<file path="src/rtl/ram_byte_reader_if.sv">
// ram_byte_reader_if: bundles the command, RAM read port and byte-stream
// signals of ram_byte_reader.
//   start/base_addr/len : burst command from the controller
//   busy/done           : burst status back to the controller
//   ram_addr/ram_data   : asynchronous RAM read port (data combinational from addr)
//   m_data/m_valid/m_ready/m_last : valid/ready byte stream to the consumer
// Modports: master = reader side (drives status, RAM address, stream);
//           slave  = surrounding system (drives command, RAM data, m_ready).
interface ram_byte_reader_if #(
  parameter int unsigned ADDR_WIDTH = 8,
  parameter int unsigned DATA_WIDTH = 16
);
  logic                  start;
  logic [ADDR_WIDTH-1:0] base_addr;
  logic [ADDR_WIDTH:0]   len;
  logic                  busy;
  logic                  done;
  logic [ADDR_WIDTH-1:0] ram_addr;
  logic [DATA_WIDTH-1:0] ram_data;
  logic [7:0]            m_data;
  logic                  m_valid;
  logic                  m_ready;
  logic                  m_last;

  modport master (
    input  start, base_addr, len, ram_data, m_ready,
    output busy, done, ram_addr, m_data, m_valid, m_last
  );

  modport slave (
    output start, base_addr, len, ram_data, m_ready,
    input  busy, done, ram_addr, m_data, m_valid, m_last
  );
endinterface

</file>
<file path="src/rtl/ram_byte_reader.sv">
// ram_byte_reader: burst read engine for the 16-bit RAM. On start it reads
// len consecutive words from base_addr and emits each as two bytes, low byte
// first, on a valid/ready stream; m_last marks the high byte of the last word.
// Ports:
//   clk  : system clock, rising edge
//   rst  : asynchronous reset, active-high
//   bus  : ram_byte_reader_if.master (command, status, RAM read port, stream)
// All interface outputs are registered; they are computed from the next state
// so that e.g. m_valid is high exactly while the FSM sits in SEND_LO/SEND_HI.
module ram_byte_reader #(
  parameter int unsigned DATA_WIDTH = 16,
  parameter int unsigned ADDR_WIDTH = 8
) (
  input  logic               clk,
  input  logic               rst,
  ram_byte_reader_if.master  bus
);

  localparam int unsigned AW     = ADDR_WIDTH;
  localparam int unsigned LW     = ADDR_WIDTH + 1;
  localparam int unsigned DW     = DATA_WIDTH;
  localparam int unsigned BYTE_W = 8;

  typedef enum logic [2:0] {
    S_IDLE    = 3'd0,
    S_LOAD    = 3'd1,
    S_SEND_LO = 3'd2,
    S_SEND_HI = 3'd3,
    S_DONE    = 3'd4
  } state_t;

  state_t            state_q,     state_nxt;
  logic [AW-1:0]     cur_addr_q,  cur_addr_nxt;
  logic [LW-1:0]     remaining_q, remaining_nxt;
  logic [DW-1:0]     word_q,      word_nxt;
  logic [AW-1:0]     ram_addr_q,  ram_addr_nxt;
  logic [BYTE_W-1:0] m_data_q,    m_data_nxt;
  logic              m_last_q,    m_last_nxt;
  logic              m_valid_q,   m_valid_nxt;
  logic              busy_q,      busy_nxt;
  logic              done_q,      done_nxt;
  logic              hs;

  // Stream handshake of the byte currently presented.
  assign hs = m_valid_q & bus.m_ready;

  // Next-state and next-output logic.
  always_comb begin
    state_nxt     = state_q;
    cur_addr_nxt  = cur_addr_q;
    remaining_nxt = remaining_q;
    word_nxt      = word_q;
    ram_addr_nxt  = ram_addr_q;
    m_data_nxt    = m_data_q;
    m_last_nxt    = m_last_q;

    unique case (state_q)
      S_IDLE: begin
        if (bus.start) begin
          cur_addr_nxt  = bus.base_addr;
          remaining_nxt = bus.len;
          ram_addr_nxt  = bus.base_addr;
          state_nxt     = (bus.len == LW'(0)) ? S_DONE : S_LOAD;
        end
      end
      S_LOAD: begin
        // ram_addr has been stable for a full cycle; capture the word once so
        // later RAM writes cannot disturb the bytes in flight.
        word_nxt   = bus.ram_data;
        m_data_nxt = bus.ram_data[BYTE_W-1:0];
        m_last_nxt = 1'b0;
        state_nxt  = S_SEND_LO;
      end
      S_SEND_LO: begin
        if (hs) begin
          m_data_nxt = word_q[DW-1:BYTE_W];
          m_last_nxt = (remaining_q == LW'(1));
          state_nxt  = S_SEND_HI;
        end
      end
      S_SEND_HI: begin
        if (hs) begin
          m_last_nxt = 1'b0;
          if (remaining_q == LW'(1)) begin
            state_nxt = S_DONE;
          end else begin
            remaining_nxt = remaining_q - LW'(1);
            cur_addr_nxt  = cur_addr_q + AW'(1);
            ram_addr_nxt  = cur_addr_q + AW'(1);
            state_nxt     = S_LOAD;
          end
        end
      end
      S_DONE: begin
        state_nxt = S_IDLE;
      end
      default: begin
        state_nxt = S_IDLE;
      end
    endcase

    // Status and valid follow the state being entered.
    m_valid_nxt = (state_nxt == S_SEND_LO) || (state_nxt == S_SEND_HI);
    busy_nxt    = (state_nxt != S_IDLE);
    done_nxt    = (state_nxt == S_DONE);
  end

  // State and output registers.
  always_ff @(posedge clk or posedge rst) begin
    if (rst) begin
      state_q     <= S_IDLE;
      cur_addr_q  <= '0;
      remaining_q <= '0;
      word_q      <= '0;
      ram_addr_q  <= '0;
      m_data_q    <= '0;
      m_last_q    <= 1'b0;
      m_valid_q   <= 1'b0;
      busy_q      <= 1'b0;
      done_q      <= 1'b0;
    end else begin
      state_q     <= state_nxt;
      cur_addr_q  <= cur_addr_nxt;
      remaining_q <= remaining_nxt;
      word_q      <= word_nxt;
      ram_addr_q  <= ram_addr_nxt;
      m_data_q    <= m_data_nxt;
      m_last_q    <= m_last_nxt;
      m_valid_q   <= m_valid_nxt;
      busy_q      <= busy_nxt;
      done_q      <= done_nxt;
    end
  end

  assign bus.ram_addr = ram_addr_q;
  assign bus.m_data   = m_data_q;
  assign bus.m_last   = m_last_q;
  assign bus.m_valid  = m_valid_q;
  assign bus.busy     = busy_q;
  assign bus.done     = done_q;

endmodule

</file>
<file path="src/flat_wrapper.sv">
// flat-port wrapper written by rule: the top's interface ports become plain ports
module ram_byte_reader_flat 
#(
  parameter int unsigned DATA_WIDTH = 16,
  parameter int unsigned ADDR_WIDTH = 8
)
  (clk, rst, bus_start, bus_base_addr, bus_len, bus_ram_data, bus_m_ready, bus_busy, bus_done, bus_ram_addr, bus_m_data, bus_m_valid, bus_m_last);
  ram_byte_reader_if #(.ADDR_WIDTH(ADDR_WIDTH), .DATA_WIDTH(DATA_WIDTH)) bus_i ();
  input  logic clk;
  input  logic rst;
  input wire logic [$bits(bus_i.start)-1:0] bus_start;
  input wire logic [$bits(bus_i.base_addr)-1:0] bus_base_addr;
  input wire logic [$bits(bus_i.len)-1:0] bus_len;
  input wire logic [$bits(bus_i.ram_data)-1:0] bus_ram_data;
  input wire logic [$bits(bus_i.m_ready)-1:0] bus_m_ready;
  output wire logic [$bits(bus_i.busy)-1:0] bus_busy;
  output wire logic [$bits(bus_i.done)-1:0] bus_done;
  output wire logic [$bits(bus_i.ram_addr)-1:0] bus_ram_addr;
  output wire logic [$bits(bus_i.m_data)-1:0] bus_m_data;
  output wire logic [$bits(bus_i.m_valid)-1:0] bus_m_valid;
  output wire logic [$bits(bus_i.m_last)-1:0] bus_m_last;
  assign bus_i.start = bus_start;
  assign bus_i.base_addr = bus_base_addr;
  assign bus_i.len = bus_len;
  assign bus_i.ram_data = bus_ram_data;
  assign bus_i.m_ready = bus_m_ready;
  assign bus_busy = bus_i.busy;
  assign bus_done = bus_i.done;
  assign bus_ram_addr = bus_i.ram_addr;
  assign bus_m_data = bus_i.m_data;
  assign bus_m_valid = bus_i.m_valid;
  assign bus_m_last = bus_i.m_last;
  ram_byte_reader #(.DATA_WIDTH(DATA_WIDTH), .ADDR_WIDTH(ADDR_WIDTH)) u_core (.clk(clk), .rst(rst), .bus(bus_i));
endmodule
</file>
<file path="config.mk">
export PLATFORM = ihp-sg13g2
export DESIGN_NAME = ram_byte_reader_flat
export DESIGN_NICKNAME = d
export VERILOG_FILES = /design/src/rtl/ram_byte_reader_if.sv /design/src/rtl/ram_byte_reader.sv /design/src/flat_wrapper.sv
export SDC_FILE = /design/constraint.sdc
export NUM_CORES = 1
export LEC_CHECK = 0
export BUFFER_PORTS_ARGS = -buffer_cell sg13g2_buf_4
export CORE_UTILIZATION = 35
export CTS_BUF_LIST = sg13g2_buf_4
export DETAILED_ROUTE_END_ITERATION = 10
export SLEW_MARGIN = 30
export SYNTH_ARGS = -nofsm -noshare
export SYNTH_HDL_FRONTEND = slang
export SYNTH_SLANG_ARGS = --single-unit
</file>
<file path="constraint.sdc">
create_clock -name clk -period 1.5 [get_ports clk]
set_input_delay 0.075 -clock clk [delete_from_list [all_inputs] [get_ports clk]]
set_output_delay 0.075 -clock clk [all_outputs]
set_load 0.01 [all_outputs]
</file>
* Word-level counts from Yosys, hierarchy flattened
Cells that the tools add are included.
Storage, ports and cells: bits in registers 48, bits in latches 0, memory bits (writable) 0, memory bits (read-only) 0, input port bits 37, output and inout port bits 20, logic and storage cells 52, memories kept 0
Operators by class: $add $sub $neg 2, multiply operators 0, divide/modulo/power cells 0, magnitude comparators 0, equality and inequality tests 11, shift operators 0, multiplexer cells 19, bitwise operators 1, reductions and logical operators 10
Operators by type and width (count):
- 8-bit 2-to-1 mux | 4
- 8-bit case mux with 2 select lines | 2
- 9-bit 2-to-1 mux | 3
- 9-bit case mux with 2 select lines | 1
- 3-bit 2-to-1 mux | 5
- 3-bit by 2-bit equality test with 1-bit output (second input constant) | 4
- 3-bit case mux with 4 select lines | 1
- 9-bit by 1-bit equality test with 1-bit output (second input constant) | 1
- 9-bit zero test | 1
- 9-bit by 1-bit subtractor with 9-bit output (second input constant) | 1
- 8-bit by 1-bit adder with 8-bit output (second input constant) | 1
- 3-bit nonzero test | 2
- 2-bit by 1-bit inequality test with 1-bit output (second input constant) | 2
- 2-bit inequality test (second input constant) | 2
- 4-bit AND reduction | 1
- 2-bit nonzero test | 2
- 3-bit by 1-bit equality test with 1-bit output (second input constant) | 1
- 3-bit equality test (second input constant) | 1
- 3-bit zero test | 1
- 1-bit case mux with 3 select lines | 1
- 3-bit AND reduction | 1
- 1-bit 2-to-1 mux | 2
- 2-bit AND reduction | 1
- 1-bit AND | 1
- 1-bit logical OR | 1

* Longest topological paths before layout
Gate-level depths: netlist (run 1).
word-level depth 6, mapped depth 8, gate-level depth less buffers 5

* Least setup slack after synthesis (run 1)
OpenSTA, ideal clock, no wires.
path type register to register, start reg u_core.m_valid_q, in the netlist u_core.bus.m_valid, end reg u_core.m_data_q[0], in the netlist u_core.bus.m_data[0], library setup time 0.122 ns, data arrival time 0.960 ns, setup slack 0.418 ns, stages on the path, launching flop included 6, cell sequence dfrbpq_1 nor2b_1 nor2b_1 buf_2 mux2_1 mux2_1
Between the ends: cells in the longest elaborated chain, start to end 3
Ends and longest elaborated chain:
- from (decl) | line ram_byte_reader.sv:39 | logic m_valid_q, m_valid_nxt;
- from (signal assigned) | line ram_byte_reader.sv:129 | m_valid_q <= m_valid_nxt;
- 1-bit AND | line ram_byte_reader.sv:45 | assign hs = m_valid_q & bus.m_ready;
- 2-bit by 1-bit inequality test with 1-bit output (no source line)
- 2-bit AND reduction (no source line)
- to (signal assigned) | line ram_byte_reader.sv:127 | m_data_q <= m_data_nxt;
- to (decl) | line ram_byte_reader.sv:37 | logic [BYTE_W-1:0] m_data_q, m_data_nxt;
Every way passes these cells. A chain may end at the register's enable or synchronous reset.

* Final worst setup path (run 1)
start reg u_core.remaining_q[2], end reg u_core.cur_addr_q[7]
Between the ends: cells in the longest elaborated chain, start to end 3
Ends and longest elaborated chain:
- from (decl) | line ram_byte_reader.sv:34 | logic [LW-1:0] remaining_q, remaining_nxt;
- from (signal assigned) | line ram_byte_reader.sv:124 | remaining_q <= remaining_nxt;
- 9-bit by 1-bit equality test with 1-bit output | line ram_byte_reader.sv:84 | if (remaining_q == LW'(1)) begin
- 2-bit inequality test (no source line)
- 4-bit AND reduction (no source line)
- to (signal assigned) | line ram_byte_reader.sv:123 | cur_addr_q <= cur_addr_nxt;
- to (decl) | line ram_byte_reader.sv:33 | logic [AW-1:0] cur_addr_q, cur_addr_nxt;
Every way passes these cells.

==> results of run 1 <==
power breakdown:
| group | total (mW) | internal, mW | switching (mW) |
|---|---|---|---|
| combinational | 1.61 | 0.853 | 0.754 |
| sequential | 2.24 | 2.01 | 0.228 |
| clock | 0.460 | 0.224 | 0.236 |
| total | 4.31 | 3.09 | 1.22 |
logic make-up (layout without fill, tap and decap cells):
logic type | count (synthesis) | after routing
simple gates | 68 | 68
compound gates | 62 | 62
flops | 38 | 38
mux | 24 | 24
buf+inv | 24 | 100
metrics by stage:
| step | instances | cell area (sq um) |
|---|---|---|
| after detailed placement | 281 | 4580 |
| after global placement | 281 | 4580 |
| after floorplan | 216 | 3780 |
| after CTS | 292 | 4720 |
| after global routing | 292 | 4720 |
| final | 292 | 4720 |
state kept, by name, summed over array words and instances (netlist names):
| register | flops |
|---|---|
| u_core.remaining_q | 9 |
| u_core.state_q | 1 |
| u_core.bus.m_valid | 1 |
| u_core.bus.m_last | 1 |
| u_core.word_q | 8 |
| u_core.cur_addr_q | 8 |
| u_core.bus.busy | 1 |
| u_core.bus.m_data | 8 |
| u_core.bus.done | 1 |
final cells by class:
type	count	area, sq um	area share (%)
repair buffers	80	991	21.0
multi-input cells	154	1680	35.6
flip-flops and latches	38	1860	39.4
clock buffers	9	131	2.77
inverters	9	49.0	1.04
clock inverters	2	10.9	0.231
cells in the final DEF, fill, tap and decap left out, drive strengths merged:
| cell | count |
|---|---|
| and2 | 10 |
| nor2b | 4 |
| and4 | 1 |
| or2 | 5 |
| or4 | 2 |
| buf | 89 |
| o21ai | 32 |
| dfrbpq | 38 |
| nor2 | 12 |
| nand3b | 1 |
| nor3 | 5 |
| and3 | 1 |
| mux2 | 24 |
| or3 | 1 |
| a221oi | 1 |
| nor4 | 4 |
| a22oi | 7 |
| nand3 | 6 |
| a21o | 4 |
| nand2 | 9 |
| inv | 11 |
| a21oi | 18 |
| nand2b | 4 |
| nand4 | 3 |
worst register-to-register path, stage delays in order (launching register included):
cell	delay [ns]
dfrbpq_1	0.20
or3_1	0.21
nor4_2	0.25
a21oi_2	0.19
buf_1	0.17
a221oi_1	0.15
worst min-delay path by stage:
stage	start	end	slack, ns	cells after the start
floorplan	bus_start	u_core.bus.busy	0.19	2
global placement	bus_ram_data[13]	u_core.word_q[13]	0.27	2
detailed placement	bus_ram_data[13]	u_core.word_q[13]	0.27	2
CTS	bus_ram_data[13]	u_core.word_q[13]	0.02	2
global route	bus_ram_data[9]	u_core.word_q[9]	0.004	2
finish	bus_ram_data[13]	u_core.word_q[13]	0.03	2
routing by layer:
metal / up-vias / track usage [%] / wire length (um)
Metal1: 951 / - / -
Metal2: 779 / 13.2 / 3840
Metal3: 16 / 9.50 / 3650
Metal4: 0 / 0 / 60
Metal5: - / 0 / 0
==> summary.txt, run 1 <==
Outcome - complete, no violations
Total GRT Usage - 5.57%
Fill count - 648
Fin. max-slew vios - 0
Post-synth top cells - dfrbpq_1, o21ai_1, mux2_1
Sink Count - 38
Area Growth Syn to Fin - 25.0%
Synth top area share - 49.3%
Tcrit/Tclk final - 87.6%
Routability cong. - 0.492
Initial antenna violation count - 0
Yosys warns - 1
Max_slew headroom - 90.0%
Initial Utilization - 35.9%
FF-to-FF End - u_core.cur_addr_q[7]
Placeable Area - 0.0105 sq mm
Max-fanout violation count - 0
Setup violators final - 0
Max incr delay on CP - 0.25 ns
Diode count - 0
RSZ-0062 raised after global routing - no
Final Util - 44.8%
CTS tree - built
Register bit total from synthesis - 38
Syn_nets - 253
Drt drc - 0
Worst Max-Slew Pin Slew - 0.250 ns
Maximum clock rate - 761 MHz
Crit. Startpoint - u_core.remaining_q[2]
Post-CTS sizing - 0
Initial DRC count - 80
Postcts setup bufs - 0
Drt first pass iters - 4
Syn Area/Cell - 17.5 sq um
Post-synthesis mux area share - 11.5%
Clock transition at the registers of the reported paths - 0.04 ns
Min-Delay Path Class - primary input to flip-flop
Cell family with most CP delay - simple AND/OR/NAND/NOR gates
Port Buffers - 56
Most area-hungry cell type in the Yosys netlist - dfrbpq_1
Maxcap violations - 0
Startpoint Class - flip-flop
Cell variety after synth - 32
Mapped Cells - 216
Endpoints failing hold - 0
Total number of vias - 1,746
Clock period minus final worst setup slack - 1.31 ns
Power Total - 4.31 mW
Largest net degree at the start of global routing - 9
Routed wire length per instance - 25.9 um
Pleak - 391 nW
Layout net count - 329
Complex-gate fraction of the synthesized area - 16.1%
Most common cell in the netlist - dfrbpq_1
DP Worst Slack - 0.200 ns
Worst setup path endpoint - u_core.cur_addr_q[7]
CTS HTree Levels - 3
Root buf cell - buf_4
First-pass GRT wire length - 11.9 mm
Setup Skew - 0.00514 ns
Reg2Reg Depth - 5
Final ANT Viol Nets - 0
XOR/XNOR Fraction of Synth Area - 0%
Total congestion overflow - 0
Number of global-route vias before repair - 1,907
Clock Path Buffers - 2
Reg2reg setup slack - 0.19 ns
Worst-path cell chain - or3_1, nor4_2, a21oi_2, buf_1, a221oi_1
Worst path slowest cell - nor4_2
Worst vdd ir - 0.00790 V
Hpwl dp - 5.89 mm
Worst R2R Start - u_core.remaining_q[2]
Share of layout cells above drive strength 1 - 25.0%
Simple-gate share of the synthesized area - 16.9%
Power Density - 912 mW/mm^2
Num rows - 27
Tap Cells - 0
CTS Hold Buffers Added - 0
Final wirelength - 7.55 mm
Final TNS setup - 0 ns
Crit. End Element - flip-flop
Die width - 139 um
Hold WS - 0.0322 ns
Buf/Inv on CP - 1
Post-Synthesis Cell Area - 0.00378 sq mm
# IOs - 57
Critical path required time - 1.59 ns
Total CTS buffers - 9
Via density - 5.98
Worst Path Arrival - 1.41 ns
Worst-path maximum fanout - 8
Die Area - 0.0193 sq mm
Setup WS post-layout - 0.186 ns
Largest family of logic cells by synthesized area - simple AND/OR/NAND/NOR gates
Clock Latency Late Sink - 0.23 ns
Critical path class - flip-flop to flip-flop
Post-synthesis sequential area ratio - 49.3%
Crit. path cell count - 5
Die Height - 139 um
Most used flip-flop cell after synthesis - dfrbpq_1
Synth top area cells - dfrbpq_1, mux2_1, o21ai_1, a21oi_1, and2_1
Power figures use the tool's default switching activity.
==> inputs of run 2 (changes only) <==
Settings changed: CTS_BUF_LIST sg13g2_buf_4 to sg13g2_buf_16, REMOVE_ABC_BUFFERS set to 1.
==> summary.txt, run 2 (synthesis gave the netlist of run 1 again) <==
Final ANT Viol Nets - 0 (unchanged)
Endpoints failing hold - 0 (unchanged)
Critical path required time - 1.54 ns (-0.05 ns)
Max reg flops - 9 (unchanged)
Clock Latency Late Sink - 0.16 ns (-0.07 ns)
Fin. max-slew vios - 0 (unchanged)
Total GRT Usage - 5.46% (-0.11 points)
Max-fanout violation count - 0 (unchanged)
Root buf cell - buf_16
Worst-path cell chain - nor2b_1, and2_1, buf_1, nand4_1, o21ai_1, a21oi_1
Clock Path Buffers - 2 (unchanged)
Buf/Inv on CP - 1 (unchanged)
Startpoint Class - flip-flop
Placeable Area - 0.0105 sq mm (unchanged)
Num rows - 27 (unchanged)
Largest net degree at the start of global routing - 9 (unchanged)
Most flop-heavy register - u_core.remaining_q
Setup WS post-layout - 0.190 ns (+0.00377 ns)
Hold WS - 0.106 ns (+0.0735 ns)
Sink Count - 38 (unchanged)
Worst Path Arrival - 1.35 ns (-0.06 ns)
Crit. End Element - flip-flop
Final Util - 47.3% (+2.4 points)
Placed insts - 278 (-1.1%)
Power Density - 1020 mW/mm^2 (+11%)
Initial antenna violation count - 0 (unchanged)
Layout net count - 326 (-0.91%)
Total number of vias - 1,755 (+0.52%)
Final wirelength - 7.45 mm (-1.4%)
CTS HTree Levels - 3 (unchanged)
Routed wire length per instance - 25.8 um (-0.34%)
RSZ-0062 raised after global routing - no
Share of layout cells above drive strength 1 - 24.9% (-0.087 points)
Total congestion overflow - 0 (unchanged)
Final Non-Filler Cells - 289 (-1.0%)
Most frequent cells in the layout - buf_4, dfrbpq_1, o21ai_1
Commonest non-fill, non-tap cell in the layout - buf_4
Setup Skew - 0.00482 ns (-0.000312 ns)
Worst path slowest cell - nor2b_1
Maximum clock rate - 763 MHz (+0.29%)
Die Height - 139 um (unchanged)
Routability cong. - 0.485 (-1.5%)
Tcrit/Tclk final - 87.3% (-0.25 points)
Outcome - complete, no violations
Number of global-route vias before repair - 1,794 (-5.9%)
Pleak - 389 nW (-0.42%)
Die Area - 0.0193 sq mm (unchanged)
Setup violators final - 0 (unchanged)
Max incr delay on CP - 0.25 ns (about the same)
Die width - 139 um (unchanged)
Worst-path maximum fanout - 8 (unchanged)
Cell family with most CP delay - simple AND/OR/NAND/NOR gates
Final TNS setup - 0 ns (unchanged)
CTS Hold Buffers Added - 0 (unchanged)
Tap Cells - 0 (unchanged)
Min-Delay Path Class - primary input to flip-flop
Drt first pass iters - 4 (unchanged)
Max_slew headroom - 88.9% (-1.1 points)
Initial DRC count - 111 (+39%)
DP Worst Slack - 0.220 ns (+0.0200 ns)
Area Growth Syn to Fin - 31.7%
Initial Utilization - 35.9% (unchanged)
# IOs - 57 (unchanged)
Critical path class - flip-flop to flip-flop
Diode count - 0 (unchanged)
Fill count - 602 (-7.1%)
Via density - 6.07 (+1.6%)
Post-CTS sizing - 0 (unchanged)
Drt drc - 0 (unchanged)
Postcts setup bufs - 0 (unchanged)
Clock transition at the registers of the reported paths - 0.02 ns (-0.02 ns)
Worst Max-Slew Pin Slew - 0.277 ns (+0.0272 ns)
Maxcap violations - 0 (unchanged)
Worst vdd ir - 0.00744 V (-5.7%)
Clock period minus final worst setup slack - 1.31 ns (-0.00377 ns)
Port Buffers - 56 (unchanged)
Hpwl dp - 5.96 mm (+1.1%)
First-pass GRT wire length - 11.6 mm (-2.2%)
CTS tree - built
Total CTS buffers - 9 (unchanged)
==> run 2: cell types whose count changed in the layout (fill, tap and decap cells not counted), sizes merged <==
cell  change
buf       -3
==> run 2: routing by layer <==
layer / wire length [um] / part of all wire (%) / global-route usage, %
Metal3: 3470 / 47 / 8.77
Metal4: 75 / 1.0 / 0
Metal5: 0 / 0 / 0
Metal2: 3910 / 52 / 13.6
==> run 2: through the flow <==
stage | area [sq um] | power, mW
2_1_floorplan | 3590 | 3.19
3_3_place_gp | 4560 | 3.83
3_5_place_dp | 4560 | 3.86
4_1_cts | 4980 | 5.09
5_1_grt | 4980 | 5.32
6_report | 4980 | 5.06
==> run 2: power by group <==
group,switching [mW],internal (mW)
clock network,0.340,0.874
logic,0.751,0.840
registers,0.236,2.02
total,1.33,3.73
==> run 2: path summary, 6_finish.rpt <==
kind,from,to,slack (ns),cells after the start
worst max-delay path,u_core.bus.m_valid,u_core.cur_addr_q[5],0.19,6
worst min-delay path,bus_ram_data[14],u_core.word_q[14],0.11,2
worst max register to register,u_core.bus.m_valid,u_core.cur_addr_q[5],0.19,6
worst min register to register,u_core.remaining_q[4],u_core.remaining_q[4],0.31,2
max in group asynchronous,rst,u_core.remaining_q[2],0.90,4
min in group asynchronous,rst,u_core.cur_addr_q[6],0.20,2
==> run 2: cell type report <==
cell class	count	area, sq um	area share, %
repair buffers	77	967	19.4
flip-flops and latches	38	1860	37.4
inverters	9	49.0	0.984
clock buffers	9	408	8.20
multi-input cells	154	1680	33.8
clock inverters	2	10.9	0.219
==> inputs of run 3 (changes only) <==
Settings changed: GPL_ROUTABILITY_DRIVEN set to 0, RECOVER_POWER set to 25.
Clock period 1.5 ns to 1.2 ns, I/O delays scaled along.
==> summary.txt, run 3 (synthesis gave the netlist of run 1 again) <==
Outcome - complete, no violations
Endpoints failing hold - 0 (unchanged)
Initial antenna violation count - 0 (unchanged)
Total CTS buffers - 9 (unchanged)
Final Non-Filler Cells - 301 (+4.2%)
Worst Path Arrival - 1.13 ns (-0.22 ns)
# IOs - 57 (unchanged)
Pleak - 378 nW (-2.7%)
Worst R2R Start - u_core.remaining_q[5]
Hpwl dp - 5.99 mm (+0.51%)
Power Total - 6.44 mW (+27%)
Root buf cell - buf_16
Max incr delay on CP - 0.21 ns (-0.04 ns)
Num rows - 27 (unchanged)
Clock period minus final worst setup slack - 1.09 ns (-0.215 ns)
Startpoint Class - flip-flop
Initial DRC count - 49 (-56%)
Total number of vias - 1,784 (+1.7%)
Final wirelength - 7.62 mm (+2.4%)
Via density - 5.93 (-2.4%)
Max-fanout violation count - 0 (unchanged)
Total congestion overflow - 0 (unchanged)
Clock Path Buffers - 2 (unchanged)
Initial Utilization - 35.9% (unchanged)
Tcrit/Tclk final - 91.2% (+3.9 points)
CP dominant cell by count - a21oi_1
Fin. max-slew vios - 0 (unchanged)
Die Area - 0.0193 sq mm (unchanged)
Max reg flops - 9 (unchanged)
Maxcap violations - 0 (unchanged)
CTS Hold Buffers Added - 0 (unchanged)
Routed wire length per instance - 25.3 um (-1.7%)
Max_slew headroom - 87.7% (-1.2 points)
Clock transition at the registers of the reported paths - 0.02 ns (about the same)
Power Density - 1260 mW/mm^2 (+24%)
Area Growth Syn to Fin - 35.6%
Drt drc - 0 (unchanged)
Diode count - 0 (unchanged)
Die Height - 139 um (unchanged)
Critical path required time - 1.24 ns (-0.30 ns)
Total GRT Usage - 5.65% (+0.19 points)
Placeable Area - 0.0105 sq mm (unchanged)
CTS tree - built
Maximum clock rate - 913 MHz (+20%)
Worst-path maximum fanout - 8 (unchanged)
Most frequent cells in the layout - buf_4, dfrbpq_1, o21ai_1
Clock Latency Late Sink - 0.16 ns (about the same)
Worst-path cell chain - or2_1, nor4_2, a21oi_2, buf_2, a21oi_1, a21oi_1
Worst vdd ir - 0.0206 V (+180%)
Share of layout cells above drive strength 1 - 27.6% (+2.7 points)
Final ANT Viol Nets - 0 (unchanged)
Min-Delay Path Class - primary input to flip-flop
First-pass GRT wire length - 12.1 mm (+3.8%)
Port Buffers - 56 (unchanged)
Number of global-route vias before repair - 1,886 (+5.1%)
Commonest non-fill, non-tap cell in the layout - buf_4
Hold WS - 0.0915 ns (-0.0142 ns)
Die width - 139 um (unchanged)
Tap Cells - 0 (unchanged)
Crit. Startpoint - u_core.remaining_q[5]
Most flop-heavy register - u_core.remaining_q
Crit. End Element - flip-flop
Drt first pass iters - 4 (unchanged)
Worst Max-Slew Pin Slew - 0.307 ns (+0.0298 ns)
Critical path class - flip-flop to flip-flop
CTS HTree Levels - 3 (unchanged)
Placed insts - 283 (+1.8%)
Sink Count - 38 (unchanged)
Setup violators final - 0 (unchanged)
Min-delay src - bus_ram_data[10]
Layout net count - 338 (+3.7%)
Worst path slowest cell - dfrbpq_1
Largest net degree at the start of global routing - 9 (unchanged)
Setup Skew - 0.00213 ns (-0.00270 ns)
==> run 3: cell count changes in the layout (fill, tap and decap cells not counted), sizes merged <==
cell,delta
buf,+11
dlygate4sd2,+1
==> run 3: final timing paths <==
kind | end | slack (ns) | depth (start not counted)
setup / recovery | u_core.cur_addr_q[3] | 0.11 | 6
hold / removal | u_core.word_q[10] | 0.09 | 2
setup reg to reg | u_core.cur_addr_q[3] | 0.11 | 6
hold reg to reg | u_core.cur_addr_q[3] | 0.30 | 2
max in group asynchronous | u_core.remaining_q[6] | 0.39 | 4
min in group asynchronous | u_core.word_q[11] | 0.38 | 2
==> run 3: critical path: cells and delay by family (launching register included) <==
family                 cells  cell delay [ns]
buffers and inverters      1             0.14
AND/OR/NAND/NOR            2             0.35
flip-flops                 1             0.21
AO/OA/AOI/OAI              3             0.27
==> run 3: report_power, final <==
group	switching [mW]	total (mW)	internal (mW)
Combinational	0.973	2.11	1.14
Sequential	0.282	2.81	2.52
Clock	0.431	1.52	1.09
Total	1.69	6.44	4.75
==> run 3: through the flow <==
stage          setup TNS [ns]  instance area (sq um)  worst slack [ns]  utilization, %
6_report                    0                   5130             0.105            48.7
5_1_grt              -0.00411                   5130          -0.00277            48.7
4_1_cts                     0                   5060            0.0345            48.0
2_1_floorplan          -0.346                   3590           -0.0308               -
3_5_place_dp          -0.0722                   4640           -0.0534            44.0
3_3_place_gp                0                   4640            0.0476            44.0
==> run 3: layout make-up <==
type                       count  area [sq um]
inverter                       9          49.0
clock inverter                 2          10.9
fill                         611          5410
clock buffer                   9           408
multi-input combinational    154          1690
sequential                    38          1860
timing repair buffer          89          1100
==> run 3: repair_timing <==
action                                  4_1_cts  5_1_grt
endpoints found under the setup margin       15       23
pin swaps                                     0        1
resized for setup                             1        6
setup buffers                                 0        7
==> run 3: layer usage <==
metal / part of all wire (%) / vias to the layer above / routed length [um] / GRT usage (%)
Metal5: 0 / - / 0 / 0
Metal4: 0.43 / 0 / 33 / 0
Metal3: 47 / 8 / 3580 / 9.21
Metal2: 53 / 810 / 4010 / 14.0
Metal1: - / 966 / - / -
